<file path="src/rtl/error_comp_accum_if.sv">
// Stream bundle for the error-compensation accumulator: term input stream,
// result output stream and the frame-in-progress indicator.
interface error_comp_accum_if #(
    parameter int W  = 9,
    parameter int OW = 24
);
    logic          mode;
    logic          term_valid;
    logic          term_ready;
    logic [W-1:0]  term_data;
    logic          out_valid;
    logic          out_ready;
    logic [OW-1:0] out_data;
    logic          out_mode;
    logic          busy;

    modport master (
        output mode,
        output term_valid,
        output term_data,
        output out_ready,
        input  term_ready,
        input  out_valid,
        input  out_data,
        input  out_mode,
        input  busy
    );

    modport slave (
        input  mode,
        input  term_valid,
        input  term_data,
        input  out_ready,
        output term_ready,
        output out_valid,
        output out_data,
        output out_mode,
        output busy
    );
endinterface

</file>
<file path="src/rtl/error_comp_accum.sv">
// Serial weighted accumulator for N error terms; produces one compensation word per
// frame, either exactly or with OR-merged low bits and no carry out of them.
module error_comp_accum #(
    parameter int W          = 9,
    parameter int N          = 7,
    parameter int SHIFT      = 2,
    parameter int APPROX_LSB = 4
) (
    input  logic               clk,
    input  logic               rst,
    error_comp_accum_if.slave  bus
);
    localparam int OW = W + SHIFT * (N - 1) + $clog2(N);
    localparam int CW = $clog2(N);
    localparam logic [CW-1:0] LAST_CNT = CW'(N - 1);
    localparam logic [CW-1:0] ZERO_CNT = {CW{1'b0}};
    localparam logic [OW-1:0] ZERO_ACC = {OW{1'b0}};

    typedef enum logic [0:0] {
        ST_ACC  = 1'b0,
        ST_DONE = 1'b1
    } state_t;

    state_t        state_r;
    state_t        state_nxt_s;
    logic          term_ready_r;
    logic          out_valid_r;
    logic [CW-1:0] cnt_r;
    logic [OW-1:0] acc_r;
    logic          mode_r;
    logic          busy_r;
    logic [OW-1:0] out_data_r;
    logic          out_mode_r;

    logic          xfer_s;
    logic          take_s;
    logic          first_s;
    logic          mode_eff_s;
    logic [OW-1:0] acc_base_s;
    logic [OW-1:0] term_sh_s;
    logic [OW-1:0] sum_exact_s;
    logic [OW-1:0] sum_approx_s;
    logic [OW-1:0] acc_nxt_s;

    // Zero-extend a term to the result width and apply its positional weight.
    function automatic logic [OW-1:0] shift_term(input logic [W-1:0] d, input logic [CW-1:0] k);
        logic [OW-1:0] z;
        z = {{(OW - W){1'b0}}, d};
        return z << (SHIFT * int'(k));
    endfunction

    // Next-state and handshake decode.
    always_comb begin
        state_nxt_s = state_r;
        xfer_s      = 1'b0;
        take_s      = 1'b0;
        case (state_r)
            ST_ACC: begin
                xfer_s = bus.term_valid;
                if (bus.term_valid && (cnt_r == LAST_CNT)) begin
                    state_nxt_s = ST_DONE;
                end else begin
                    state_nxt_s = ST_ACC;
                end
            end
            ST_DONE: begin
                take_s = bus.out_ready;
                if (bus.out_ready) begin
                    state_nxt_s = ST_ACC;
                end else begin
                    state_nxt_s = ST_DONE;
                end
            end
            default: begin
                state_nxt_s = ST_ACC;
            end
        endcase
    end

    // Term weighting and the two reduction flavours; the first term of a frame
    // starts from zero and decides the mode for the whole frame.
    always_comb begin
        first_s    = (cnt_r == ZERO_CNT);
        mode_eff_s = mode_r;
        acc_base_s = acc_r;
        if (first_s) begin
            mode_eff_s = bus.mode;
            acc_base_s = ZERO_ACC;
        end else begin
            mode_eff_s = mode_r;
            acc_base_s = acc_r;
        end
        term_sh_s   = shift_term(bus.term_data, cnt_r);
        sum_exact_s = acc_base_s + term_sh_s;
        if (mode_eff_s) begin
            acc_nxt_s = sum_approx_s;
        end else begin
            acc_nxt_s = sum_exact_s;
        end
    end

    // Approximate sum: low bits merged by OR, upper field added with no carry-in.
    generate
        if (APPROX_LSB == 0) begin : g_no_approx
            assign sum_approx_s = sum_exact_s;
        end else begin : g_approx
            assign sum_approx_s = {acc_base_s[OW-1:APPROX_LSB] + term_sh_s[OW-1:APPROX_LSB],
                                   acc_base_s[APPROX_LSB-1:0] | term_sh_s[APPROX_LSB-1:0]};
        end
    endgenerate

    // State register with registered stream flags.
    always_ff @(posedge clk) begin
        if (rst) begin
            state_r      <= ST_ACC;
            term_ready_r <= 1'b1;
            out_valid_r  <= 1'b0;
        end else begin
            state_r      <= state_nxt_s;
            term_ready_r <= (state_nxt_s == ST_ACC);
            out_valid_r  <= (state_nxt_s == ST_DONE);
        end
    end

    // Accumulator, term counter, frame mode and result holding registers.
    always_ff @(posedge clk) begin
        if (rst) begin
            acc_r      <= ZERO_ACC;
            cnt_r      <= ZERO_CNT;
            mode_r     <= 1'b0;
            busy_r     <= 1'b0;
            out_data_r <= ZERO_ACC;
            out_mode_r <= 1'b0;
        end else if (xfer_s) begin
            acc_r  <= acc_nxt_s;
            mode_r <= mode_eff_s;
            busy_r <= 1'b1;
            if (cnt_r == LAST_CNT) begin
                // Counter parks at N-1 until the result is taken.
                cnt_r      <= cnt_r;
                out_data_r <= acc_nxt_s;
                out_mode_r <= mode_eff_s;
            end else begin
                cnt_r <= cnt_r + CW'(1);
            end
        end else if (take_s) begin
            acc_r  <= ZERO_ACC;
            cnt_r  <= ZERO_CNT;
            busy_r <= 1'b0;
        end else begin
            acc_r <= acc_r;
            cnt_r <= cnt_r;
        end
    end

    assign bus.term_ready = term_ready_r;
    assign bus.out_valid  = out_valid_r;
    assign bus.out_data   = out_data_r;
    assign bus.out_mode   = out_mode_r;
    assign bus.busy       = busy_r;
endmodule

</file>
<file path="src/flat_wrapper.sv">
// flat-port wrapper written by rule: the top's interface ports become plain ports
module error_comp_accum_flat 
#(
    parameter int W          = 9,
    parameter int N          = 7,
    parameter int SHIFT      = 2,
    parameter int APPROX_LSB = 4
)
  (clk, rst, bus_mode, bus_term_valid, bus_term_data, bus_out_ready, bus_term_ready, bus_out_valid, bus_out_data, bus_out_mode, bus_busy);
  error_comp_accum_if #(.W(W), .OW((24))) bus_i ();
  input  logic clk;
  input  logic rst;
  input wire logic [$bits(bus_i.mode)-1:0] bus_mode;
  input wire logic [$bits(bus_i.term_valid)-1:0] bus_term_valid;
  input wire logic [$bits(bus_i.term_data)-1:0] bus_term_data;
  input wire logic [$bits(bus_i.out_ready)-1:0] bus_out_ready;
  output wire logic [$bits(bus_i.term_ready)-1:0] bus_term_ready;
  output wire logic [$bits(bus_i.out_valid)-1:0] bus_out_valid;
  output wire logic [$bits(bus_i.out_data)-1:0] bus_out_data;
  output wire logic [$bits(bus_i.out_mode)-1:0] bus_out_mode;
  output wire logic [$bits(bus_i.busy)-1:0] bus_busy;
  assign bus_i.mode = bus_mode;
  assign bus_i.term_valid = bus_term_valid;
  assign bus_i.term_data = bus_term_data;
  assign bus_i.out_ready = bus_out_ready;
  assign bus_term_ready = bus_i.term_ready;
  assign bus_out_valid = bus_i.out_valid;
  assign bus_out_data = bus_i.out_data;
  assign bus_out_mode = bus_i.out_mode;
  assign bus_busy = bus_i.busy;
  error_comp_accum #(.W(W), .N(N), .SHIFT(SHIFT), .APPROX_LSB(APPROX_LSB)) u_core (.clk(clk), .rst(rst), .bus(bus_i));
endmodule
</file>
<file path="config.mk">
export PLATFORM = ihp-sg13g2
export DESIGN_NAME = error_comp_accum_flat
export DESIGN_NICKNAME = d
export VERILOG_FILES = /design/src/rtl/error_comp_accum_if.sv /design/src/rtl/error_comp_accum.sv /design/src/flat_wrapper.sv
export SDC_FILE = /design/constraint.sdc
export NUM_CORES = 1
export LEC_CHECK = 0
export BUFFER_PORTS_ARGS = -buffer_cell sg13g2_buf_2
export CORE_UTILIZATION = 30
export CTS_CLUSTER_DIAMETER = 30
export DETAILED_ROUTE_END_ITERATION = 7
export PLACE_DENSITY_LB_ADDON = 0.12
export SLEW_MARGIN = 30
export SYNTH_ARGS = -nofsm -noshare
export SYNTH_HDL_FRONTEND = slang
export SYNTH_SLANG_ARGS = --single-unit
</file>
<file path="constraint.sdc">
create_clock -name clk -period 2.7 [get_ports clk]
set_input_delay 0.54 -clock clk [delete_from_list [all_inputs] [get_ports clk]]
set_output_delay 0.54 -clock clk [all_outputs]
set_load 0.05 [all_outputs]
</file>
== After elaboration in Yosys (flattened, before gate mapping) ==
Index checks and enable logic that the tools add are counted.

* Add/subtract/negate cells: 3
* Equality and inequality tests: 2
* Shift-type cells: 1
* Multiplexer cells: 15
* Bitwise operators: 3
* Reduce and logical (&&, ||, !) cells: 5

{| class="wikitable"
|+ Operator list
! cell !! count
|-
| $mux W24 || 4
|-
| $add A24 B24 Y24 || 1
|-
| $shl A9 B4 Y24 || 1
|-
| $add A20 B20 Y20 || 1
|-
| $mux W3 || 3
|-
| $mux W1 || 7
|-
| $or A4 B4 Y4 || 1
|-
| $reduce_and A2 Y1 || 2
|-
| $add A3 B1 Y3 const B || 1
|-
| $eq A3 B3 Y1 const B || 1
|-
| $logic_not A3 Y1 || 1
|-
| $ne A2 B2 Y1 const B || 1
|-
| $not A1 Y1 || 2
|-
| $pmux W1 S2 || 1
|-
| $reduce_bool A2 Y1 || 1
|-
| $logic_and A1 B1 Y1 || 1
|}

* Flip-flop bits (word level): 56
* Bits of input ports: 14
* Word-level logic and storage cells: 37

== Logic depth before layout (Yosys ltp) ==
Gate-level depths: netlist of the first run.

* Depth in word-level cells: 5
* Depth in mapped cells: 16

== Worst setup path after synthesis of the first run ==
No wires, ideal clock.

* Kind: input-to-reg
* Start: in bus_term_data[6]
* End: reg u_core.acc_r[23]
* Data arrival time: 2.200 ns
* Slack: 0.376 ns
* Stages: 12
* Path buffers: 1
* Cell sequence: buf_1 and2_1 mux2_2 o21ai_1 a221oi_1 or4_1 and3_1 a221oi_1 o21ai_1 a21oi_2 mux2_1 a21oi_2

* Longest elaborated chain between the ends: 4

{| class="wikitable"
|+ RTL lines
! what !! line !! source
|-
| start: declaration || flat_wrapper.sv:15 || <nowiki>input wire logic [$bits(bus_i.term_data)-1:0] bus_term_data;</nowiki>
|-
| $shl A9 B4 Y24 * || error_comp_accum.sv:49 || <nowiki>return z << (SHIFT * int'(k));</nowiki>
|-
| $add A24 B24 Y24 or $add A20 B20 Y20 (tied branches) || error_comp_accum.sv:94, error_comp_accum.sv:107 ||
|-
| $mux W24 * || error_comp_accum.sv:95 || <nowiki>if (mode_eff_s) begin</nowiki>
|-
| $mux W24 * || error_comp_accum.sv:134 || <nowiki>end else if (xfer_s) begin</nowiki>
|-
| end signal: assignment || error_comp_accum.sv:135 || <nowiki>acc_r <= acc_nxt_s;</nowiki>
|-
| end signal: assignment || error_comp_accum.sv:151 || <nowiki>acc_r <= acc_r;</nowiki>
|-
| end: declaration || error_comp_accum.sv:29 || <nowiki>logic [OW-1:0] acc_r;</nowiki>
|}

Every way passes the cells marked *; elsewhere a longest branch is shown, timed or not.
A chain may end at the register's enable or synchronous reset.

== Worst setup path in the final report of the first run ==
* Start: reg u_core.cnt_r[2]
* End: reg u_core.out_data_r[23] (netlist: u_core.bus.out_data[23])

* Longest elaborated chain between the ends: 4

{| class="wikitable"
|+ RTL lines
! what !! line !! source
|-
| start: declaration || error_comp_accum.sv:28 || <nowiki>logic [CW-1:0] cnt_r;</nowiki>
|-
| start signal: assignment || error_comp_accum.sv:140 || <nowiki>cnt_r <= cnt_r;</nowiki>
|-
| start signal: assignment || error_comp_accum.sv:144 || <nowiki>cnt_r <= cnt_r + CW'(1);</nowiki>
|-
| start signal: assignment || error_comp_accum.sv:152 || <nowiki>cnt_r <= cnt_r;</nowiki>
|-
| parallel branches: the longest is 4 deep, another holds $add A24 B24 Y24 || -- ||
|-
| end signal: assignment || error_comp_accum.sv:141 || <nowiki>out_data_r <= acc_nxt_s;</nowiki>
|-
| end: declaration || error_comp_accum.sv:32 || <nowiki>logic [OW-1:0] out_data_r;</nowiki>
|}

Parallel ways; which one is timed is not known.

==> results of run 1 <==
[sequential cells by signal (all words and copies together), names as in the netlist]
register	flops
u_core.acc_r	24
u_core.bus.out_data	24
u_core.cnt_r	3
u_core.bus.busy	1
u_core.bus.out_mode	1
u_core.bus.term_ready	1
u_core.mode_r	1
u_core.state_r	1
[cell type report]
type / instances / area (µm²) / share of cell area (%)
clock buffers: 9 / 212 / 2.24
inverters: 18 / 102 / 1.07
multi-input cells: 514 / 5030 / 53.2
flip-flops and latches: 56 / 2750 / 29.0
tie cells: 56 / 406 / 4.30
repair buffers: 117 / 963 / 10.2
[where the power goes]
| group | internal (W) | switching [W] | total (W) |
|---|---|---|---|
| combinational | 0.0000970 | 0.000169 | 0.000266 |
| clock | 0.000245 | 0.000201 | 0.000448 |
| sequential | 0.00114 | 0.0000152 | 0.00116 |
[stage by stage]
step / instances / hold slack (ps) / util [%]
after CTS: 769 / 303 / 34.9
final: 770 / 298 / 34.9
after detailed placement: 760 / 292 / 34.1
after global placement: 760 / 287 / 34.1
after global routing: 770 / 313 / 34.9
after floorplan: 699 / 274 / -
[logic make-up (layout without fill, tap and decap cells)]
group           count (synthesis)  in the layout  share of synthesized area, %
simple gates                  301            301                          30.7
compound gates                171            171                          20.6
buf+inv                        73            144                          7.21
flops                          56             56                          32.7
xor+xnor                       22             22                          3.81
mux                            20             20                          4.83
other cells                     1             56                        0.0866
[timing repair]
| item | 4_1_cts | 5_1_grt |
|---|---|---|
| setup endpoints to repair | 0 | 8 |
| setup buffers | 0 | 1 |
| gates resized for setup | 0 | 2 |
[cells in the mapped netlist, drive strengths merged]
master / n
or4: 4
and3: 6
buf: 55
nor4: 9
xnor2: 15
a221oi: 12
a22oi: 33
tiehi: 1
o21ai: 59
nand2: 85
a21o: 12
inv: 18
a21oi: 55
mux4: 2
or2: 3
mux2: 18
and2: 24
and4: 1
xor2: 7
nor3: 22
or3: 3
nand2b: 10
nor2: 73
nand3: 25
nor2b: 19
nand3b: 5
dfrbpq: 56
nand4: 12
[critical path, delay by kind of cell (launching register included)]
kind                   cells  cell delay [ps]
AO/OA/AOI/OAI              6             1070
XOR/XNOR                   1              130
AND/OR/NAND/NOR            4              690
buffers and inverters      2              250
flip-flops                 1              230
[path summary, 6_finish.rpt]
kind | slack [ps] | depth (start not counted) | start | end
worst min register to register | 300 | 2 | u_core.bus.out_data[12] | u_core.bus.out_data[12]
worst min-delay path | 300 | 2 | u_core.bus.out_data[12] | u_core.bus.out_data[12]
worst max register to register | 190 | 13 | u_core.cnt_r[2] | u_core.bus.out_data[23]
worst max-delay path | 190 | 13 | u_core.cnt_r[2] | u_core.bus.out_data[23]
[layer usage]
layer	part of all wire, %	wire, µm
Metal2	50	10700
Metal3	48	10300
Metal4	2.7	585
Metal5	0	0
==> report_table.html, run 1 <==
<table>
<tr><th>Metric</th><th>Value</th></tr>
<tr><th colspan="2">Route</th></tr>
<tr><td>Routed via count</td><td>~4.8k</td></tr>
<tr><td>Average via count per standard cell</td><td>about 6.2</td></tr>
<tr><td>DRC violation total after the first TritonRoute iteration</td><td>roughly 290</td></tr>
<tr><td>ANT nets after route</td><td>0</td></tr>
<tr><td>Aggregate routed wire length</td><td>around 22000 µm</td></tr>
<tr><td>Detailed-routing iteration count for the pre-antenna-repair pass</td><td>4</td></tr>
<tr><td>DR WL/cell</td><td>roughly 28 µm</td></tr>
<tr><td>Detailed-route DRC error count</td><td>0</td></tr>
<tr><th colspan="2">Clocking</th></tr>
<tr><td>Hold Buf Count CTS</td><td>0</td></tr>
<tr><td>Clock buffer count from CTS</td><td>9</td></tr>
<tr><td>Clock transition at the registers of the reported paths</td><td>roughly 30 ps</td></tr>
<tr><td>Worst-skew pair later-pin latency</td><td>between 150 and 200 ps</td></tr>
<tr><td>Deepest clock path buffer count</td><td>2</td></tr>
<tr><td>Master cell of the clock root buffer</td><td>buf_8</td></tr>
<tr><td>TritonCTS clock tree</td><td>done</td></tr>
<tr><td>H-Tree Depth</td><td>3</td></tr>
<tr><td>Clock Sink Count</td><td>56</td></tr>
<tr><th colspan="2">GRT</th></tr>
<tr><td>Global routing Metal4 resource utilization</td><td>0.0647%</td></tr>
<tr><td>Global-route wire length before repair</td><td>33300 µm</td></tr>
<tr><td>GRT Residual Overflow</td><td>0</td></tr>
<tr><td>Metal2 Resource Use GR</td><td>between 15 and 20%</td></tr>
<tr><td>Busiest grt layer</td><td>Metal2</td></tr>
<tr><td>Initial antenna violation count</td><td>0</td></tr>
<tr><td>Vias in the first global route</td><td>4925</td></tr>
<tr><td>Overall fraction of global-route tracks in use</td><td>under 10%</td></tr>
<tr><td>Pin count of the biggest net entering global routing</td><td>9</td></tr>
<tr><td>Metal3 global-route usage</td><td>between 10% and 20%</td></tr>
<tr><th colspan="2">Synthesis</th></tr>
<tr><td>Proportion of synthesized chip area in sequential cells</td><td>about a third</td></tr>
<tr><td>Instance count of the mapped netlist</td><td>between 600 and 700</td></tr>
<tr><td>Unique masters post-synth</td><td>37</td></tr>
<tr><td>Netlist Area Pre-Place</td><td>~8400 µm²</td></tr>
<tr><td>Largest area contributor in the synthesized netlist</td><td>dfrbpq_1</td></tr>
<tr><td>Main area contributors after synthesis</td><td>dfrbpq_1 33%, nand2_1 7.4%, o21ai_1 6.4%</td></tr>
<tr><td>Yosys top cell area share</td><td>32.7%</td></tr>
<tr><td>Average cell area after synthesis</td><td>approximately 13 µm²</td></tr>
<tr><td>FF+latch count, synth</td><td>56</td></tr>
<tr><td>Ys Warns</td><td>1</td></tr>
<tr><th colspan="2">Setup path</th></tr>
<tr><td>Crit start category</td><td>register</td></tr>
<tr><td>Cell with the most instances on the worst path</td><td>o21ai_1</td></tr>
<tr><td>Crit path arrival time</td><td>~2600 ps</td></tr>
<tr><td>Type of the worst setup path</td><td>reg2reg</td></tr>
<tr><td>CP required</td><td>between 2000 and 3000 ps</td></tr>
<tr><td>Delay contributed by the slowest stage of the critical path</td><td>310 ps</td></tr>
<tr><td>Type of element capturing the critical path</td><td>register</td></tr>
<tr><td>Cell-by-cell trace of the critical path</td><td>buf_1 -&gt; nor2b_2 -&gt; nand4_1 -&gt; o21ai_1 -&gt; nand4_1 -&gt; and4_2 -&gt; a221oi_1 -&gt; a221oi_1 -&gt; buf_2 -&gt; o21ai_1 -&gt; a21oi_2 -&gt; xnor2_1 -&gt; o21ai_1</td></tr>
<tr><td>Maximum fanout along the worst path</td><td>7</td></tr>
<tr><td>Slowest cell on the critical path</td><td>o21ai_1</td></tr>
<tr><th colspan="2">Final layout</th></tr>
<tr><td>Share of final-layout standard cells stronger than drive strength 1</td><td>around a tenth</td></tr>
<tr><td>Area Growth Syn to Fin</td><td>12.8%</td></tr>
<tr><td>Most used cells in the layout excluding fill and tap cells</td><td>85 x nand2_1, 71 x nor2_1, 65 x buf_1</td></tr>
<tr><td>Most common library cell in the layout ignoring fill and taps</td><td>nand2_1</td></tr>
<tr><td>Fillers</td><td>1851</td></tr>
<tr><td>Antenna cells</td><td>0</td></tr>
<tr><td>Final non-filler cell area</td><td>~9500 µm²</td></tr>
<tr><td>Count of nets after finishing</td><td>786</td></tr>
<tr><th colspan="2">Timing</th></tr>
<tr><td>Headroom to the max-slew limit</td><td>around 85%</td></tr>
<tr><td>Final period utilization</td><td>between 90% and 100%</td></tr>
<tr><td>Sum Neg Setup Slack</td><td>0 ps</td></tr>
<tr><td>Pins over their fanout limit</td><td>0</td></tr>
<tr><td>Number of max-slew violations in the final report</td><td>0</td></tr>
<tr><td>Post-route worst setup slack</td><td>roughly 190 ps</td></tr>
<tr><td>Total setup violations reported at the end of the flow</td><td>0</td></tr>
<tr><td>Final min period</td><td>around 2500 ps</td></tr>
<tr><td>F_max</td><td>~0.4 GHz</td></tr>
<tr><td>Final Hold Violating Endpoints</td><td>0</td></tr>
<tr><td>Clock Skew</td><td>5.38 ps</td></tr>
<tr><td>Setup repair after global routing missed its margin</td><td>no</td></tr>
<tr><td>Worst slew pin tran</td><td>~360 ps</td></tr>
<tr><th colspan="2">Placement</th></tr>
<tr><td>IO Port Bufs</td><td>41</td></tr>
<tr><td>Routability congestion estimate</td><td>between 0.4 and 0.5</td></tr>
<tr><td>Post-Place Worst Slack</td><td>a little over 90 ps</td></tr>
<tr><td>Half-perimeter wire length after placement</td><td>roughly 18000 µm</td></tr>
<tr><td>Instance area at placement</td><td>between 9000 and 10000 µm²</td></tr>
<tr><th colspan="2">Power</th></tr>
<tr><td>Leakage</td><td>between 1000 and 1500 nW</td></tr>
<tr><td>Total power</td><td>~0.0019 W</td></tr>
<tr><td>Power density over the cells</td><td>198 nW/µm²</td></tr>
<tr><td>Peak supply drop</td><td>between 2 and 2.5 mV</td></tr>
<tr><th colspan="2">Die</th></tr>
<tr><td>Total die area</td><td>40900 µm²</td></tr>
<tr><td>Tapcells inserted</td><td>0</td></tr>
<tr><td>IO Count</td><td>42</td></tr>
<tr><td>Area of the placeable core</td><td>around 27000 µm²</td></tr>
<tr><td>Starting Density</td><td>31.0%</td></tr>
<tr><td>Height of the die</td><td>about 200 µm</td></tr>
<tr><td>Rows</td><td>43</td></tr>
<tr><td>Chip width</td><td>approximately 200 µm</td></tr>
<tr><th colspan="2">Worst hold path</th></tr>
<tr><td>Worst hold-check path type</td><td>reg2reg</td></tr>
<tr><th colspan="2">Run status</th></tr>
<tr><td>Status</td><td>complete, no violations</td></tr>
<tr><th colspan="2">Flow run</th></tr>
<tr><td># Max-Cap Violations</td><td>0</td></tr>
</table>
Note: power is estimated with default switching activity, not from simulation.
==> run 2: changes to the inputs <==
CORE_UTILIZATION = 35   (was 30)
==> report_table.html, run 2 (same netlist as run 1, synthesis figures left out) <==
<table>
<tr><th>Metric</th><th>Value</th></tr>
<tr><th colspan="2">Final layout</th></tr>
<tr><td>Antenna cells</td><td>0 (unchanged)</td></tr>
<tr><td>Area Growth Syn to Fin</td><td>13.1%</td></tr>
<tr><td>Share of final-layout standard cells stronger than drive strength 1</td><td>8.67% (-0.68 points)</td></tr>
<tr><td>Fillers</td><td>1535 (-17%)</td></tr>
<tr><td>Count of nets after finishing</td><td>789 (+0.38%)</td></tr>
<tr><td>Most common library cell in the layout ignoring fill and taps</td><td>nand2_1</td></tr>
<tr><td>Post-route core utilization</td><td>40.7% (+5.8 points)</td></tr>
<tr><td>Most used cells in the layout excluding fill and tap cells</td><td>85 x nand2_1, 73 x buf_1, 71 x nor2_1</td></tr>
<tr><th colspan="2">Timing</th></tr>
<tr><td>F_max</td><td>0.403 GHz (+0.94%)</td></tr>
<tr><td>Sum Neg Setup Slack</td><td>0 ps (unchanged)</td></tr>
<tr><td>Total setup violations reported at the end of the flow</td><td>0 (unchanged)</td></tr>
<tr><td>Final min period</td><td>2480 ps (-23.4 ps)</td></tr>
<tr><td>Pins over their fanout limit</td><td>0 (unchanged)</td></tr>
<tr><td>Number of max-slew violations in the final report</td><td>0 (unchanged)</td></tr>
<tr><td>Clock Skew</td><td>5.80 ps (+0.429 ps)</td></tr>
<tr><td>Final Hold Slack</td><td>296 ps (-1.59 ps)</td></tr>
<tr><td>Setup repair after global routing missed its margin</td><td>yes</td></tr>
<tr><td>Final Hold Violating Endpoints</td><td>0 (unchanged)</td></tr>
<tr><td>Worst slew pin tran</td><td>383 ps (+19.1 ps)</td></tr>
<tr><td>Headroom to the max-slew limit</td><td>84.7% (-0.76 points)</td></tr>
<tr><td>Final period utilization</td><td>92.0% (-0.87 points)</td></tr>
<tr><th colspan="2">Die</th></tr>
<tr><td>Tapcells inserted</td><td>0 (unchanged)</td></tr>
<tr><td>IO Count</td><td>42 (unchanged)</td></tr>
<tr><td>Area of the placeable core</td><td>23300 µm² (-14%)</td></tr>
<tr><td>Rows</td><td>40 (-7.0%)</td></tr>
<tr><td>Total die area</td><td>36000 µm² (-12%)</td></tr>
<tr><td>Chip width</td><td>190 µm (-6.1%)</td></tr>
<tr><td>Starting Density</td><td>36.0% (+5.0 points)</td></tr>
<tr><td>Height of the die</td><td>190 µm (-6.1%)</td></tr>
<tr><th colspan="2">Setup path</th></tr>
<tr><td>Type of the worst setup path</td><td>reg2reg</td></tr>
<tr><td>Cell type group with the largest total delay on the critical path</td><td>simple AND/OR/NAND/NOR gates</td></tr>
<tr><td>Cell-by-cell trace of the critical path</td><td>buf_1 -&gt; buf_1 -&gt; mux2_2 -&gt; buf_1 -&gt; a21o_1 -&gt; a22oi_1 -&gt; nor2b_1 -&gt; nand4_1 -&gt; nand2_1 -&gt; a221oi_1 -&gt; buf_2 -&gt; nor3_1 -&gt; or4_1 -&gt; nand3_1</td></tr>
<tr><td>Number of buffer and inverter stages on the critical path</td><td>4 (+2)</td></tr>
<tr><td>Crit start category</td><td>register</td></tr>
<tr><td>Slowest cell on the critical path</td><td>dfrbpq_1</td></tr>
<tr><td>R2R cell count</td><td>14 (+1)</td></tr>
<tr><td>Delay contributed by the slowest stage of the critical path</td><td>260 ps (-50 ps)</td></tr>
<tr><td>Crit path arrival time</td><td>2540 ps (-20 ps)</td></tr>
<tr><td>CP required</td><td>2760 ps (about the same)</td></tr>
<tr><td>Reg2Reg Setup Slack</td><td>220 ps (+20 ps)</td></tr>
<tr><td>Depth of the critical timing path with buffers and inverters included</td><td>14 (+1)</td></tr>
<tr><td>Cell with the most instances on the worst path</td><td>buf_1</td></tr>
<tr><td>Type of element capturing the critical path</td><td>register</td></tr>
<tr><td>Maximum fanout along the worst path</td><td>8 (+1)</td></tr>
<tr><th colspan="2">Power</th></tr>
<tr><td>Seq pwr share</td><td>62.0% (+0.2 points)</td></tr>
<tr><td>Power density over the cells</td><td>197 nW/µm² (-0.57%)</td></tr>
<tr><td>Net switching power</td><td>0.000381 W (-1.3%)</td></tr>
<tr><td>Peak supply drop</td><td>3.24 mV (+49%)</td></tr>
<tr><td>Switching Share</td><td>20.4% (-0.21 points)</td></tr>
<tr><td>Internal power</td><td>0.00148 W (about the same)</td></tr>
<tr><td>Leakage</td><td>888 nW (-21%)</td></tr>
<tr><td>Comb pwr share</td><td>14.3% (about the same)</td></tr>
<tr><td>Clock power share</td><td>23.7% (-0.2 points)</td></tr>
<tr><th colspan="2">Placement</th></tr>
<tr><td>IO Port Bufs</td><td>41 (unchanged)</td></tr>
<tr><td>Half-perimeter wire length after placement</td><td>17900 µm (-0.91%)</td></tr>
<tr><td>Routability congestion estimate</td><td>0.495 (+0.22%)</td></tr>
<tr><th colspan="2">Clocking</th></tr>
<tr><td>TritonCTS clock tree</td><td>done</td></tr>
<tr><td>Clock buffer count from CTS</td><td>9 (unchanged)</td></tr>
<tr><td>Clock Sink Count</td><td>56 (unchanged)</td></tr>
<tr><td>Hold Buf Count CTS</td><td>0 (unchanged)</td></tr>
<tr><td>Clock transition at the registers of the reported paths</td><td>30 ps (about the same)</td></tr>
<tr><td>H-Tree Depth</td><td>3 (unchanged)</td></tr>
<tr><td>Deepest clock path buffer count</td><td>2 (unchanged)</td></tr>
<tr><td>Master cell of the clock root buffer</td><td>buf_8</td></tr>
<tr><td>Worst-skew pair later-pin latency</td><td>190 ps (about the same)</td></tr>
<tr><th colspan="2">Route</th></tr>
<tr><td>DR WL/cell</td><td>27.5 µm (-2.2%)</td></tr>
<tr><td>DRC violation total after the first TritonRoute iteration</td><td>370 (+30%)</td></tr>
<tr><td>Average via count per standard cell</td><td>6.26 (+0.90%)</td></tr>
<tr><td>ANT nets after route</td><td>0 (unchanged)</td></tr>
<tr><td>Aggregate routed wire length</td><td>21300 µm (-1.8%)</td></tr>
<tr><td>Routed via count</td><td>4839 (+1.3%)</td></tr>
<tr><td>Detailed-route DRC error count</td><td>0 (unchanged)</td></tr>
<tr><td>Detailed-routing iteration count for the pre-antenna-repair pass</td><td>4 (unchanged)</td></tr>
<tr><th colspan="2">Flow run</th></tr>
<tr><td># Max-Cap Violations</td><td>0 (unchanged)</td></tr>
<tr><th colspan="2">Worst hold path</th></tr>
<tr><td>Worst hold-check path type</td><td>reg2reg</td></tr>
<tr><td>Worst hold path cell count</td><td>2 (unchanged)</td></tr>
<tr><th colspan="2">GRT</th></tr>
<tr><td>Pin count of the biggest net entering global routing</td><td>9 (unchanged)</td></tr>
<tr><td>Overall fraction of global-route tracks in use</td><td>8.17% (+1.0 points)</td></tr>
<tr><td>Vias in the first global route</td><td>4958 (+0.67%)</td></tr>
<tr><td>Initial antenna violation count</td><td>0 (unchanged)</td></tr>
<tr><td>GRT Residual Overflow</td><td>0 (unchanged)</td></tr>
<tr><td>Global-route wire length before repair</td><td>33800 µm (+1.5%)</td></tr>
<tr><th colspan="2">Run status</th></tr>
<tr><td>Status</td><td>complete, no violations</td></tr>
</table>
## run 2: cell types whose count changed in the layout (fill, tap and decap cells not counted), sizes merged
cell and change:
buf +3
## run 2: metrics by stage
stage	area (µm²)	power, W	cells	setup slack (ps)
finish	9490	0.00187	773	217
global route	9490	0.00194	773	-6.47
CTS	9450	0.00188	771	178
detailed placement	9240	0.00143	762	86.8
global placement	9240	0.00143	762	112
floorplan	8790	0.00135	699	376
## run 2: layout make-up
class | instances | area, µm² | share of cell area [%]
multi-input combinational | 514 | 5040 | 53.1
sequential | 56 | 2740 | 28.9
timing repair buffer | 120 | 982 | 10.3
tie | 56 | 406 | 4.28
clock buffer | 9 | 212 | 2.24
inverter | 18 | 102 | 1.07
## run 2: final timing paths
path                          startpoint                 endpoint
hold / removal    u_core.bus.out_data[2]   u_core.bus.out_data[2]
hold reg to reg   u_core.bus.out_data[2]   u_core.bus.out_data[2]
setup / recovery         u_core.cnt_r[0]  u_core.bus.out_data[20]
setup reg to reg         u_core.cnt_r[0]  u_core.bus.out_data[20]
## run 2: layer usage
metal / wire, µm / up-vias / GRT usage, %
Metal1: - / 2505 / -
Metal2: 10700 / 2210 / 20.1
Metal3: 9730 / 124 / 13.1
Metal4: 867 / 0 / 0.149
Metal5: 0 / - / 0
## run 2: worst register-to-register path, stage delays in order (launching register included)
cell	delay [ps]
dfrbpq_1	260
buf_1	220
buf_1	150
mux2_2	200
buf_1	130
a21o_1	160
a22oi_1	160
nor2b_1	200
nand4_1	160
nand2_1	70
a221oi_1	50
buf_2	130
nor3_1	240
or4_1	160
nand3_1	70
## run 2: power by group through the flow
stage	clock [W]	combinational, W	sequential [W]
4_1_cts	0.000458	0.000264	0.00116
6_report	0.000442	0.000266	0.00116
2_1_floorplan	0	0.000193	0.00116
3_5_place_dp	0	0.000263	0.00117
3_3_place_gp	0	0.000260	0.00117
5_1_grt	0.000482	0.000298	0.00116
## run 2: what timing repair did
action,in CTS,in global routing
endpoints found under the setup margin,0,9
hold endpoints to repair,0,0
setup buffers,0,2
gates resized for setup,0,1
